===== config.mk =====
export PLATFORM = ihp-sg13g2
export DESIGN_NAME = address_map
export DESIGN_NICKNAME = d
export VERILOG_FILES = /design/src/rtl/address_map.sv
export SDC_FILE = /design/constraint.sdc
export NUM_CORES = 1
export LEC_CHECK = 0
export BUFFER_PORTS_ARGS = -buffer_cell sg13g2_buf_2
export CORE_MARGIN = 17
export CORE_UTILIZATION = 50
export CTS_BUF_LIST = sg13g2_buf_8
export CTS_CLUSTER_DIAMETER = 50
export DETAILED_ROUTE_END_ITERATION = 10
export PLACE_DENSITY = 0.69
export SLEW_MARGIN = 20
export SYNTH_ARGS = -nofsm -noshare
export SYNTH_HDL_FRONTEND = slang
export SYNTH_SLANG_ARGS = --single-unit

===== constraint.sdc =====
create_clock -name clk -period 2.9 [get_ports clk]
set_input_delay 0.29 -clock clk [delete_from_list [all_inputs] [get_ports clk]]
set_output_delay 0.29 -clock clk [all_outputs]
set_load 0.005 [all_outputs]

===== src/rtl/address_map.sv =====
// Registered, run-time-reconfigurable PET address decoder.
// A page table holds a 3-bit attribute {mirrored, readonly, ram_en} per page; a fixed 256-byte
// I/O window overrides the table. Writes that hit read-only RAM pages are blocked and counted.
module address_map #(
    parameter int unsigned           ADDR_WIDTH     = 17,
    parameter int unsigned           PAGE_BITS      = 5,
    parameter logic [ADDR_WIDTH-1:0] IO_BASE        = 17'h0E800,
    parameter int unsigned           WP_COUNT_WIDTH = 8
) (
    input  logic                      clk,
    input  logic                      reset,
    input  logic [ADDR_WIDTH-1:0]     addr,
    input  logic                      we,
    input  logic                      addr_valid,
    input  logic                      cfg_we,
    input  logic [PAGE_BITS-1:0]      cfg_page,
    input  logic [2:0]                cfg_attr,
    input  logic                      cfg_lock,
    input  logic                      wp_clear,
    output logic                      decode_valid,
    output logic                      ram_enable,
    output logic                      ram_we,
    output logic                      is_readonly,
    output logic                      is_mirrored,
    output logic                      io_enable,
    output logic                      magic_enable,
    output logic                      pia1_enable,
    output logic                      pia2_enable,
    output logic                      via_enable,
    output logic                      crtc_enable,
    output logic                      wp_violation,
    output logic [WP_COUNT_WIDTH-1:0] wp_count,
    output logic                      cfg_locked
);

    localparam int unsigned NumPages = 1 << PAGE_BITS;

    // Default map keyed on the page's lowest address, so pages wider than 4 KB inherit the
    // attribute of their base.
    function automatic logic [2:0] default_attr(input int unsigned page);
        int unsigned base;
        base = page << (ADDR_WIDTH - PAGE_BITS);
        if (base < 32'h8000) begin
            return 3'b001;
        end else if (base < 32'h9000) begin
            return 3'b101;
        end else begin
            return 3'b011;
        end
    endfunction

    logic [2:0] table_q [NumPages];
    logic       locked_q;

    logic [PAGE_BITS-1:0] page_idx;
    logic [2:0]           page_attr;
    logic                 in_io;
    logic [7:0]           io_off;

    logic ram_en_d, ro_d, mir_d, ram_we_d, viol_d;
    logic magic_d, pia1_d, pia2_d, via_d, crtc_d, io_d;
    logic [WP_COUNT_WIDTH-1:0] count_d;

    logic decode_valid_q, ram_en_q, ram_we_q, ro_q, mir_q, io_q;
    logic magic_q, pia1_q, pia2_q, via_q, crtc_q, viol_q;
    logic [WP_COUNT_WIDTH-1:0] count_q;

    assign page_idx  = addr[ADDR_WIDTH-1 -: PAGE_BITS];
    // Table read uses the pre-edge contents, so a same-edge config write is not seen yet.
    assign page_attr = table_q[page_idx];
    assign in_io     = (addr[ADDR_WIDTH-1:8] == IO_BASE[ADDR_WIDTH-1:8]);
    assign io_off    = addr[7:0];

    // Decode one bus cycle: I/O window overrides the page attribute.
    always_comb begin
        ram_en_d = 1'b0;
        ro_d     = 1'b0;
        mir_d    = 1'b0;
        magic_d  = 1'b0;
        pia1_d   = 1'b0;
        pia2_d   = 1'b0;
        via_d    = 1'b0;
        crtc_d   = 1'b0;
        if (addr_valid) begin
            if (in_io) begin
                magic_d = (io_off[7:4] == 4'h0);
                pia1_d  = (io_off[7:4] == 4'h1);
                pia2_d  = (io_off[7:5] == 3'b001);
                via_d   = (io_off[7:6] == 2'b01);
                crtc_d  = io_off[7];
            end else begin
                ram_en_d = page_attr[0];
                ro_d     = page_attr[1];
                mir_d    = page_attr[2];
            end
        end
        // MAGIC is a board-level register, not a bus I/O chip.
        io_d     = pia1_d | pia2_d | via_d | crtc_d;
        ram_we_d = ram_en_d & we & ~ro_d;
        viol_d   = ram_en_d & we & ro_d;
    end

    // Saturating violation counter; a clear coinciding with a violation leaves 1.
    always_comb begin
        count_d = count_q;
        if (wp_clear) begin
            count_d = viol_d ? WP_COUNT_WIDTH'(1) : '0;
        end else if (viol_d && (count_q != '1)) begin
            count_d = count_q + WP_COUNT_WIDTH'(1);
        end
    end

    // Page table and lock: reset reloads defaults; writes ignored once locked.
    always_ff @(posedge clk) begin
        if (reset) begin
            for (int unsigned i = 0; i < NumPages; i++) begin
                table_q[i] <= default_attr(i);
            end
            locked_q <= 1'b0;
        end else begin
            if (cfg_we && !locked_q) begin
                table_q[cfg_page] <= cfg_attr;
            end
            if (cfg_lock) begin
                locked_q <= 1'b1;
            end
        end
    end

    // Output register stage: one cycle of latency from addr/we to every decode output.
    always_ff @(posedge clk) begin
        if (reset) begin
            decode_valid_q <= 1'b0;
            ram_en_q       <= 1'b0;
            ram_we_q       <= 1'b0;
            ro_q           <= 1'b0;
            mir_q          <= 1'b0;
            io_q           <= 1'b0;
            magic_q        <= 1'b0;
            pia1_q         <= 1'b0;
            pia2_q         <= 1'b0;
            via_q          <= 1'b0;
            crtc_q         <= 1'b0;
            viol_q         <= 1'b0;
            count_q        <= '0;
        end else begin
            decode_valid_q <= addr_valid;
            ram_en_q       <= ram_en_d;
            ram_we_q       <= ram_we_d;
            ro_q           <= ro_d;
            mir_q          <= mir_d;
            io_q           <= io_d;
            magic_q        <= magic_d;
            pia1_q         <= pia1_d;
            pia2_q         <= pia2_d;
            via_q          <= via_d;
            crtc_q         <= crtc_d;
            viol_q         <= viol_d;
            count_q        <= count_d;
        end
    end

    assign decode_valid = decode_valid_q;
    assign ram_enable   = ram_en_q;
    assign ram_we       = ram_we_q;
    assign is_readonly  = ro_q;
    assign is_mirrored  = mir_q;
    assign io_enable    = io_q;
    assign magic_enable = magic_q;
    assign pia1_enable  = pia1_q;
    assign pia2_enable  = pia2_q;
    assign via_enable   = via_q;
    assign crtc_enable  = crtc_q;
    assign wp_violation = viol_q;
    assign wp_count     = count_q;
    assign cfg_locked   = locked_q;

endmodule


==> results of run 1 <==
## critical path, stage by stage
cell     delay [ns]
buf_2          0.15
buf_2          0.22
buf_1          0.20
mux4_1         0.19
mux4_1         0.20
nand3_1        0.13
a21o_1         0.17
nor4_1         0.23
mux2_1         0.21
## cells in the mapped netlist
library cell and number:
a221oi_1 2, nand4_1 9, buf_1 35, o21ai_1 44
nand2_1 31, inv_2 2, nor2_1 38, nor3_1 21
buf_4 2, buf_2 2, buf_8 2, nor2_2 1
nor4_1 4, dfrbpq_1 117, and2_1 9, buf_16 3
nand2b_1 14, mux4_1 28, nor2b_1 33, nand3b_1 12
or2_1 31, or4_1 3, a21oi_1 21, tiehi 1
mux2_1 56, a21o_1 1, and4_1 3, nand3_1 10
inv_1 8, a21oi_2 1
## through the flow
stage	setup WS [ns]	hold WS, ns	cell area [um2]
after global routing	0.953	0.126	13300
after detailed placement	0.761	0.292	12100
final	1.08	0.137	13300
after floorplan	1.39	0.272	11800
after CTS	1.08	0.123	13300
after global placement	0.770	0.286	12100
## state kept, by name, summed over array words and instances, names as in the netlist
| name | count |
|---|---|
| ram_we | 1 |
| ram_enable | 1 |
| crtc_enable | 1 |
| is_mirrored | 1 |
| decode_valid | 1 |
| io_enable | 1 |
| wp_count | 8 |
| cfg_locked | 1 |
| pia1_enable | 1 |
| magic_enable | 1 |
| pia2_enable | 1 |
| is_readonly | 1 |
| table_q | 96 |
| via_enable | 1 |
| wp_violation | 1 |
## layer usage
layer | vias up | GRT usage, % | share of wire, %
Metal3 | 90 | 13.1 | 44
Metal2 | 2034 | 21.7 | 53
Metal4 | 0 | 0.0674 | 2.7
Metal1 | 2360 | - | -
Metal5 | - | 0 | 0
## cell type report
class | count | area share [%]
Clock buffer | 49 | 8.71
Clock inverter | 11 | 0.451
Inverter | 10 | 0.437
Multi-Input combinational cell | 372 | 35.4
Sequential cell | 117 | 43.2
Tie cell | 117 | 6.40
Timing Repair Buffer | 87 | 5.47
## cells by family after synthesis
family	count (synthesis)	synth area share, %
AND/OR/NAND/NOR	219	17.9
buffers and inverters	54	4.94
AO/OA/AOI/OAI	69	5.89
multiplexers	84	19.0
flip-flops	117	52.2
other	1	0.0661
## power by group through the flow
stage	Combinational (W)	Clock, W	Sequential [W]
final	0.000175	0.00181	0.00210
after global routing	0.000193	0.00192	0.00209
after global placement	0.000170	0	0.00211
after detailed placement	0.000172	0	0.00211
after floorplan	0.000134	0	0.00211
after CTS	0.000173	0.00184	0.00209
## worst max-delay path by stage
| stage | start | end | slack [ns] | cells after the start |
|---|---|---|---|---|
| final | addr[14] | wp_count[3] | 1.08 | 9 |
| after global routing | addr[14] | wp_count[3] | 0.95 | 9 |
| after CTS | addr[14] | wp_count[3] | 1.08 | 9 |
| after detailed placement | addr[14] | wp_count[3] | 0.76 | 9 |
| after global placement | addr[14] | wp_count[3] | 0.77 | 9 |
| after floorplan | addr[14] | wp_count[5] | 1.39 | 8 |
==> flow_summary_export.csv, run 1 <==
group,metric,value,unit
pwr,irDropWorstVdd,5490,uV
die,start_util,51.7,%
worst_hold_path,hold_path_end,"pia2_enable",
pwr,intPower,0.00341,W
cells_and_area,fillers,1066,
routing,wl_per_cell,26.5,um
worst_setup_path,cp_data_arrival_time,2.00,ns
routing,first_pass_iters,4,
die,io_pins,53,
grt,grt_overflow,0,
synthesis,synth_cell_types,30,
timing,drv_fanout,1,
synthesis,synthTopCellsByArea,"dfrbpq_1, mux4_1, mux2_1",
worst_setup_path,rr_worst_depth,5,
clock_tree,htree_levels,5,
timing,drv_slew,0,
cells_and_area,fin_nets,786,
timing,min_period_over_period,62.7,%
routing,viasPerCell,5.88,
die,rows,38,
grt,grt_pass1_vias,4767,
worst_setup_path,cp.required,3.08,ns
grt,grt_pass1_wl,32.4,mm
routing,metal2_length,10.7,mm
cells_and_area,num_antenna_cells,0,
run_status,outcome,"complete, but fails checks",
timing,timing.setup.tns,0,ns
routing,ant_nets,0,
synthesis,seq_area_frac_synth,52.2,%
clock_tree,clock_path_buffers,3,
clock_tree,cts_setup_buffers,0,
clock_tree,clock_latency,0.30,ns
clock_tree,cts_buffers,49,
worst_setup_path,r2r_end,"table_q[19][2]",
worst_setup_path,reg2reg_setup_slack,1.31,ns
placed_design,dp.cells,703,
synthesis,synthDominantCellAreaShare,52.2,%
pwr,total_power,0.00408,W
synthesis,syn_avg_cell_area,20.2,um2
grt,grt_max_degree,17,
die,die_y,182,um
clock_tree,ctsResizeCount,0,
grt,grt_usage,8.48,%
routing,drt_iter0_drc,235,
routing,wl_metal4,538,um
timing,finalCriticalPeriod,1.82,ns
cells_and_area,multi_input_area,0.00469,mm2
worst_setup_path,startpoint_type,"primary input",
pwr,clkPwrFrac,44.4,%
pwr,power_density,308,mW/mm2
timing,fmax,0.550,GHz
pwr,p_sw,0.000671,W
die,dieArea,0.0332,mm2
worst_hold_path,hp-class,"primary input to register",
cells_and_area,fin_util,62.5,%
clock_tree,cts_tree,"built",
placed_design,place.port_buffers,48,
die,die_w,182,um
clock_tree,clk_pin_slew_worst_paths,0.02,ns
die,taps,0,
timing,maxSlewHeadroom,76.7,%
synthesis,yosysTopAreaCell,"dfrbpq_1",
cells_and_area,seq_area,0.00573,mm2
worst_hold_path,min_from,"addr[6]",
worst_hold_path,hold_depth,2,
grt,grt_antenna_before_repair,0,
clock_tree,hold_buffers,0,
placed_design,dp_hpwl,15.0,mm
cells_and_area,final_cell_mix,"dfrbpq_1, tiehi, mux2_1",
cells_and_area,area_growth,20.9,%
synthesis,syn-cell-area,0.0110,mm2
run,drv_cap,0,
synthesis,postSynthCellCount,544,
clock_tree,cts-root-buf,"buf_8",
routing,vias,4484,
pwr,p_comb_share,4.3,%
synthesis,ys_ff_latch,117,
timing,hold_viol_final,0,
timing,setup_violations,0,
timing,skew,0.00759,ns
routing,wl,20.2,mm
run_status,violations,"fanout limit",
pwr,switching_share,16.4,%
placed_design,place.gp.congestion,0.481,
pwr,p_leak,577,nW
cells_and_area,drive_above_1_share,13.8,%
worst_setup_path,crit_path_max_fanout,8,
worst_setup_path,reg2reg_from,"cfg_locked",
synthesis,yosysWarningCount,1,
routing,route.detailed.drc,0,
pwr,pwr-share-seq,51.3,%
timing,rsz0062_at_grt,"false",
cells_and_area,fin_cells,763,
clock_tree,clkSinkCount,117,
timing,tightest_slew,0.584,ns
worst_setup_path,path_class,"primary input to register",
die,coreArea,0.0212,mm2
routing,dr_wl_metal3,8.93,mm
worst_setup_path,worst_setup_path_end_kind,"register",
No activity file was read; power rests on OpenSTA's default activity.
==> run 2, diff against run 1 <==
Clock period 2.9 ns to 1.9 ns, I/O delays scaled along.
==> run 2 against run 1 <==
Compared with the run above:
- the flow still finishes with violations (fanout limit)
- sequential cell count unchanged
- first-iteration DRC count fell by 2.6%
- register-to-register slack got worse by 0.90 ns
- setup slack lost 0.67 ns
- sequential power grew 52%
- critical path type is now register to register
- core utilization rose by 0.41 points
- design area rose by 0.66%
- non-clock buffer count up 5
- wire length about the same
- total power increased by 53%
- die area unchanged
==> flow_summary_export.csv, run 2 (synthesis gave the netlist of run 1 again) <==
group,metric,value,unit
run_status,outcome,"complete, but fails checks",
run_status,violations,"fanout limit",
worst_setup_path,startpoint_type,"register",
worst_setup_path,cp_data_arrival_time,1.67,ns
timing,min_period_over_period,78.4,%
routing,drt_iter0_drc,229,
clock_tree,cts_buffers,49,
timing,fmax,0.671,GHz
worst_setup_path,cpMostUsedCell,"nor2_1",
routing,wl,20.2,mm
pwr,p_leak,575,nW
cells_and_area,num_antenna_cells,0,
grt,grt_overflow,0,
cells_and_area,drive_above_1_share,14.1,%
worst_setup_path,crit_path_max_fanout,7,
die,die_y,182,um
timing,finalCriticalPeriod,1.49,ns
routing,viasPerCell,5.86,
timing,drv_slew,0,
timing,skew,0.00688,ns
worst_hold_path,hp-class,"primary input to register",
clock_tree,ctsResizeCount,0,
routing,first_pass_iters,4,
cells_and_area,fin_util,62.9,%
die,taps,0,
run,drv_cap,0,
die,coreArea,0.0212,mm2
clock_tree,clock_path_buffers,3,
grt,grt_usage,8.43,%
clock_tree,clock_latency,0.30,ns
grt,grt_pass1_vias,4661,
timing,timing.setup.tns,0,ns
clock_tree,clk_pin_slew_worst_paths,0.02,ns
worst_setup_path,slowest_delay,0.28,ns
placed_design,dp_hpwl,15.0,mm
grt,grt_pass1_wl,31.7,mm
pwr,irDropWorstVdd,11600,uV
cells_and_area,fin_nets,791,
timing,fin_hold_ws,0.0325,ns
grt,grt_max_degree,17,
timing,maxSlewHeadroom,87.2,%
worst_setup_path,path_class,"register to register",
die,die_w,182,um
die,start_util,51.7,%
timing,layout_setup_ws,0.410,ns
worst_setup_path,worst-path-buf-inv,0,
cells_and_area,largest_reg_flops,96,
die,dieArea,0.0332,mm2
worst_setup_path,path_cells,"nor2_1 > nand2_1 > nor2_2 > nand2b_1 > nor2_1 > mux2_1",
routing,ant_nets,0,
placed_design,place.gp.congestion,0.478,
clock_tree,cts-root-buf,"buf_8",
clock_tree,htree_levels,5,
die,rows,38,
placed_design,dpl_cell_area,0.0121,mm2
die,io_pins,53,
worst_setup_path,slowest_stage,"nor2_1",
timing,rsz0062_at_grt,"false",
worst_setup_path,crit_family,"simple AND/OR/NAND/NOR gates",
timing,setup_violations,0,
routing,route.detailed.drc,0,
worst_setup_path,worst_setup_path_end_kind,"register",
placed_design,place.port_buffers,48,
timing,tightest_slew,0.320,ns
cells_and_area,area_growth,21.7,%
cells_and_area,top_register,"table_q",
worst_setup_path,cp.required,2.08,ns
cells_and_area,final_area,0.0134,mm2
routing,wl_per_cell,26.3,um
grt,grt_antenna_before_repair,0,
clock_tree,clkSinkCount,117,
timing,drv_fanout,1,
routing,vias,4503,
cells_and_area,final_cell_mix,"dfrbpq_1, tiehi, mux2_1",
clock_tree,cts_tree,"built",
placed_design,pre_cts_slack,0.175,ns
timing,hold_viol_final,0,
pwr,power_density,468,mW/mm2
run 2: cell count changes in the layout (fill, tap and decap cells not counted), sizes merged:
| cell | previous run | this run |
|---|---|---|
| dlygate4sd3 | 0 | 1 |
| buf | 136 | 140 |
run 2: report_power, final:
| part | internal (W) | switching (W) | total, W |
|---|---|---|---|
| Combinational | 0.000124 | 0.000150 | 0.000275 |
| Sequential | 0.00319 | 0.00000571 | 0.00320 |
| Clock | 0.00190 | 0.000883 | 0.00278 |
run 2: final timing paths:
check | start | endpoint | slack (ns) | cells after the start
hold / removal | addr[7] | via_enable | 0.03 | 2
setup reg to reg | cfg_locked | table_q[20][1] | 0.41 | 6
setup / recovery | cfg_locked | table_q[20][1] | 0.41 | 6
hold reg to reg | table_q[23][2] | table_q[23][2] | 0.30 | 2
run 2: final cells by class:
type	instances	area (um2)
fillers	1048	7880
multi-input cells	372	4690
inverters	10	58.1
tie cells	117	849
clock buffers	49	1160
clock inverters	11	59.9
repair buffers	92	813
flip-flops and latches	117	5730
run 2: repair_timing:
action | 4_1_cts | 5_1_grt
setup buffers | 0 | 0
hold buffers | 0 | 1
hold endpoints to repair | 0 | 1
run 2: layer usage:
metal	wire length, um	GRT usage [%]	part of all wire, %	up-vias
Metal5	1	0	0.0050	-
Metal4	587	0.0404	2.9	2
Metal3	8900	13.3	44	89
Metal2	10700	21.3	53	2056
Metal1	-	-	-	2356
run 2: per-stage QoR:
| step | total power (W) | instances |
|---|---|---|
| after floorplan | 0.00342 | 660 |
| after global placement | 0.00348 | 707 |
| after detailed placement | 0.00349 | 707 |
| after CTS | 0.00627 | 767 |
| after global routing | 0.00644 | 768 |
| final | 0.00625 | 768 |
==> run 3, diff against run 2 <==
Clock period 1.9 ns to 1.51 ns, I/O delays scaled along.
==> run 3 against run 2 <==
Compared with the run above:
- the flow still finishes with violations (fanout limit)
- sequential cell count did not move
- sequential power rose by 26%
- design area rose by 2.1%
- largest power group unchanged
- sequential share of layout area fell by 0.88 points
- die area did not move
- critical path type is now primary input to register
- global-route usage rose by 0.22 points
- critical path depth rose by 3
- wire length rose by 1.8%
==> flow_summary_export.csv, run 3 (synthesis gave the netlist of run 1 again) <==
group,metric,value,unit
run_status,outcome,"complete, but fails checks",
run_status,violations,"fanout limit",
grt,grt_usage,8.65,%
clock_tree,htree_levels,5,
timing,fin_hold_ws,0.0296,ns
grt,metal4_usage,0.0943,%
routing,wl,20.6,mm
worst_hold_path,hp-class,"primary input to register",
worst_setup_path,crit_path_max_fanout,6,
timing,fmax,0.700,GHz
cells_and_area,final_area,0.0136,mm2
routing,route.detailed.drc,0,
placed_design,place.port_buffers,48,
placed_design,dp_hpwl,15.3,mm
worst_setup_path,cp_data_arrival_time,1.60,ns
placed_design,dpl_cell_area,0.0124,mm2
routing,wl_per_cell,25.8,um
timing,maxSlewHeadroom,87.7,%
timing,skew,0.0112,ns
timing,drv_fanout,1,
routing,vias,4499,
grt,grt.busiest_layer,"Metal2",
clock_tree,cts-root-buf,"buf_8",
clock_tree,clock_path_buffers,3,
routing,ant_nets,0,
grt,grt_overflow,0,
timing,rsz0062_at_grt,"true",
clock_tree,cts_buffers,49,
run,drv_cap,0,
cells_and_area,final_cell_mix,"dfrbpq_1, tiehi, buf_1",
die,io_pins,53,
cells_and_area,top_register,"table_q",
cells_and_area,fin_util,64.2,%
worst_setup_path,cp.required,1.68,ns
worst_setup_path,worst_setup_path_end_kind,"register",
clock_tree,clock_latency,0.30,ns
routing,viasPerCell,5.65,
die,die_y,182,um
timing,setup_violations,0,
timing,hold_viol_final,0,
placed_design,dp.cells,733,
routing,first_pass_iters,4,
pwr,p_leak,559,nW
cells_and_area,fin_nets,819,
timing,tightest_slew,0.308,ns
cells_and_area,num_antenna_cells,0,
pwr,irDropWorstVdd,5660,uV
pwr,power_density,579,mW/mm2
timing,min_period_over_period,94.5,%
grt,grt_antenna_before_repair,0,
timing,drv_slew,0,
clock_tree,cts_tree,"built",
grt,grt_pass1_vias,4869,
worst_setup_path,path_class,"primary input to register",
grt,grt_pass1_wl,33.2,mm
worst_setup_path,startpoint_type,"primary input",
cells_and_area,largest_reg_flops,96,
grt,grt_max_degree,17,
clock_tree,clk_pin_slew_worst_paths,0.02,ns
grt,use_metal3,13.2,%
clock_tree,clkSinkCount,117,
grt,grtUsagemetal2,22.3,%
die,taps,0,
cells_and_area,area_growth,24.3,%
routing,drt_iter0_drc,234,
placed_design,place.gp.congestion,0.480,
die,dieArea,0.0332,mm2
die,rows,38,
die,coreArea,0.0212,mm2
die,die_w,182,um
die,start_util,51.7,%
cells_and_area,drive_above_1_share,14.3,%
timing,finalCriticalPeriod,1.43,ns
cells_and_area,fin_cells,796,
## run 3: repair_timing
item	4_1_cts	5_1_grt
hold buffers	3	0
endpoints found under the setup margin	0	12
resized for setup	0	2
setup buffers	0	0
hold endpoints to repair	2	0
## run 3: cell type report
| type | instances | area [um2] |
|---|---|---|
| fillers | 1039 | 7600 |
| clock inverters | 11 | 59.9 |
| inverters | 10 | 58.1 |
| clock buffers | 49 | 1160 |
| multi-input cells | 372 | 4700 |
| repair buffers | 120 | 1090 |
| tie cells | 117 | 849 |
| flip-flops and latches | 117 | 5730 |
## run 3: where the power goes
| group | switching [W] | internal [W] | total, W |
|---|---|---|---|
| Clock | 0.00111 | 0.00239 | 0.00350 |
| Combinational | 0.000193 | 0.000171 | 0.000365 |
| Sequential | 0.00000743 | 0.00402 | 0.00402 |
## run 3: routing by layer
layer	wire length (um)	up-vias	share of wire [%]
Metal5	0	-	0
Metal4	484	0	2.4
Metal3	8870	73	43
Metal2	11200	2007	55
Metal1	-	2419	-
## run 3: per-stage QoR
step / TNS (ns) / total power, W / worst slack [ns]
global route: -0.136 / 0.00812 / -0.0296
global placement: -0.192 / 0.00440 / -0.0401
detailed placement: -0.410 / 0.00441 / -0.0825
floorplan: 0 / 0.00431 / 0.134
finish: 0 / 0.00789 / 0.0824
CTS: 0 / 0.00790 / 0.0641
## run 3: worst max-delay path, stage by stage
cell           delay [ns]
buf_2                0.11
buf_4                0.14
buf_4                0.13
nand3b_1             0.09
or4_1                0.20
buf_1                0.09
nand2b_2             0.15
nor4_1               0.12
dlygate4sd3_1        0.42
## run 3: path summary, 6_finish.rpt
| kind | startpoint | end | slack, ns | cells past startpoint |
|---|---|---|---|---|
| setup / recovery | addr[13] | pia2_enable | 0.08 | 9 |
| hold / removal | addr[4] | pia1_enable | 0.03 | 3 |
| setup reg to reg | table_q[13][0] | wp_count[1] | 0.13 | 7 |
| hold reg to reg | table_q[6][1] | table_q[6][1] | 0.30 | 2 |
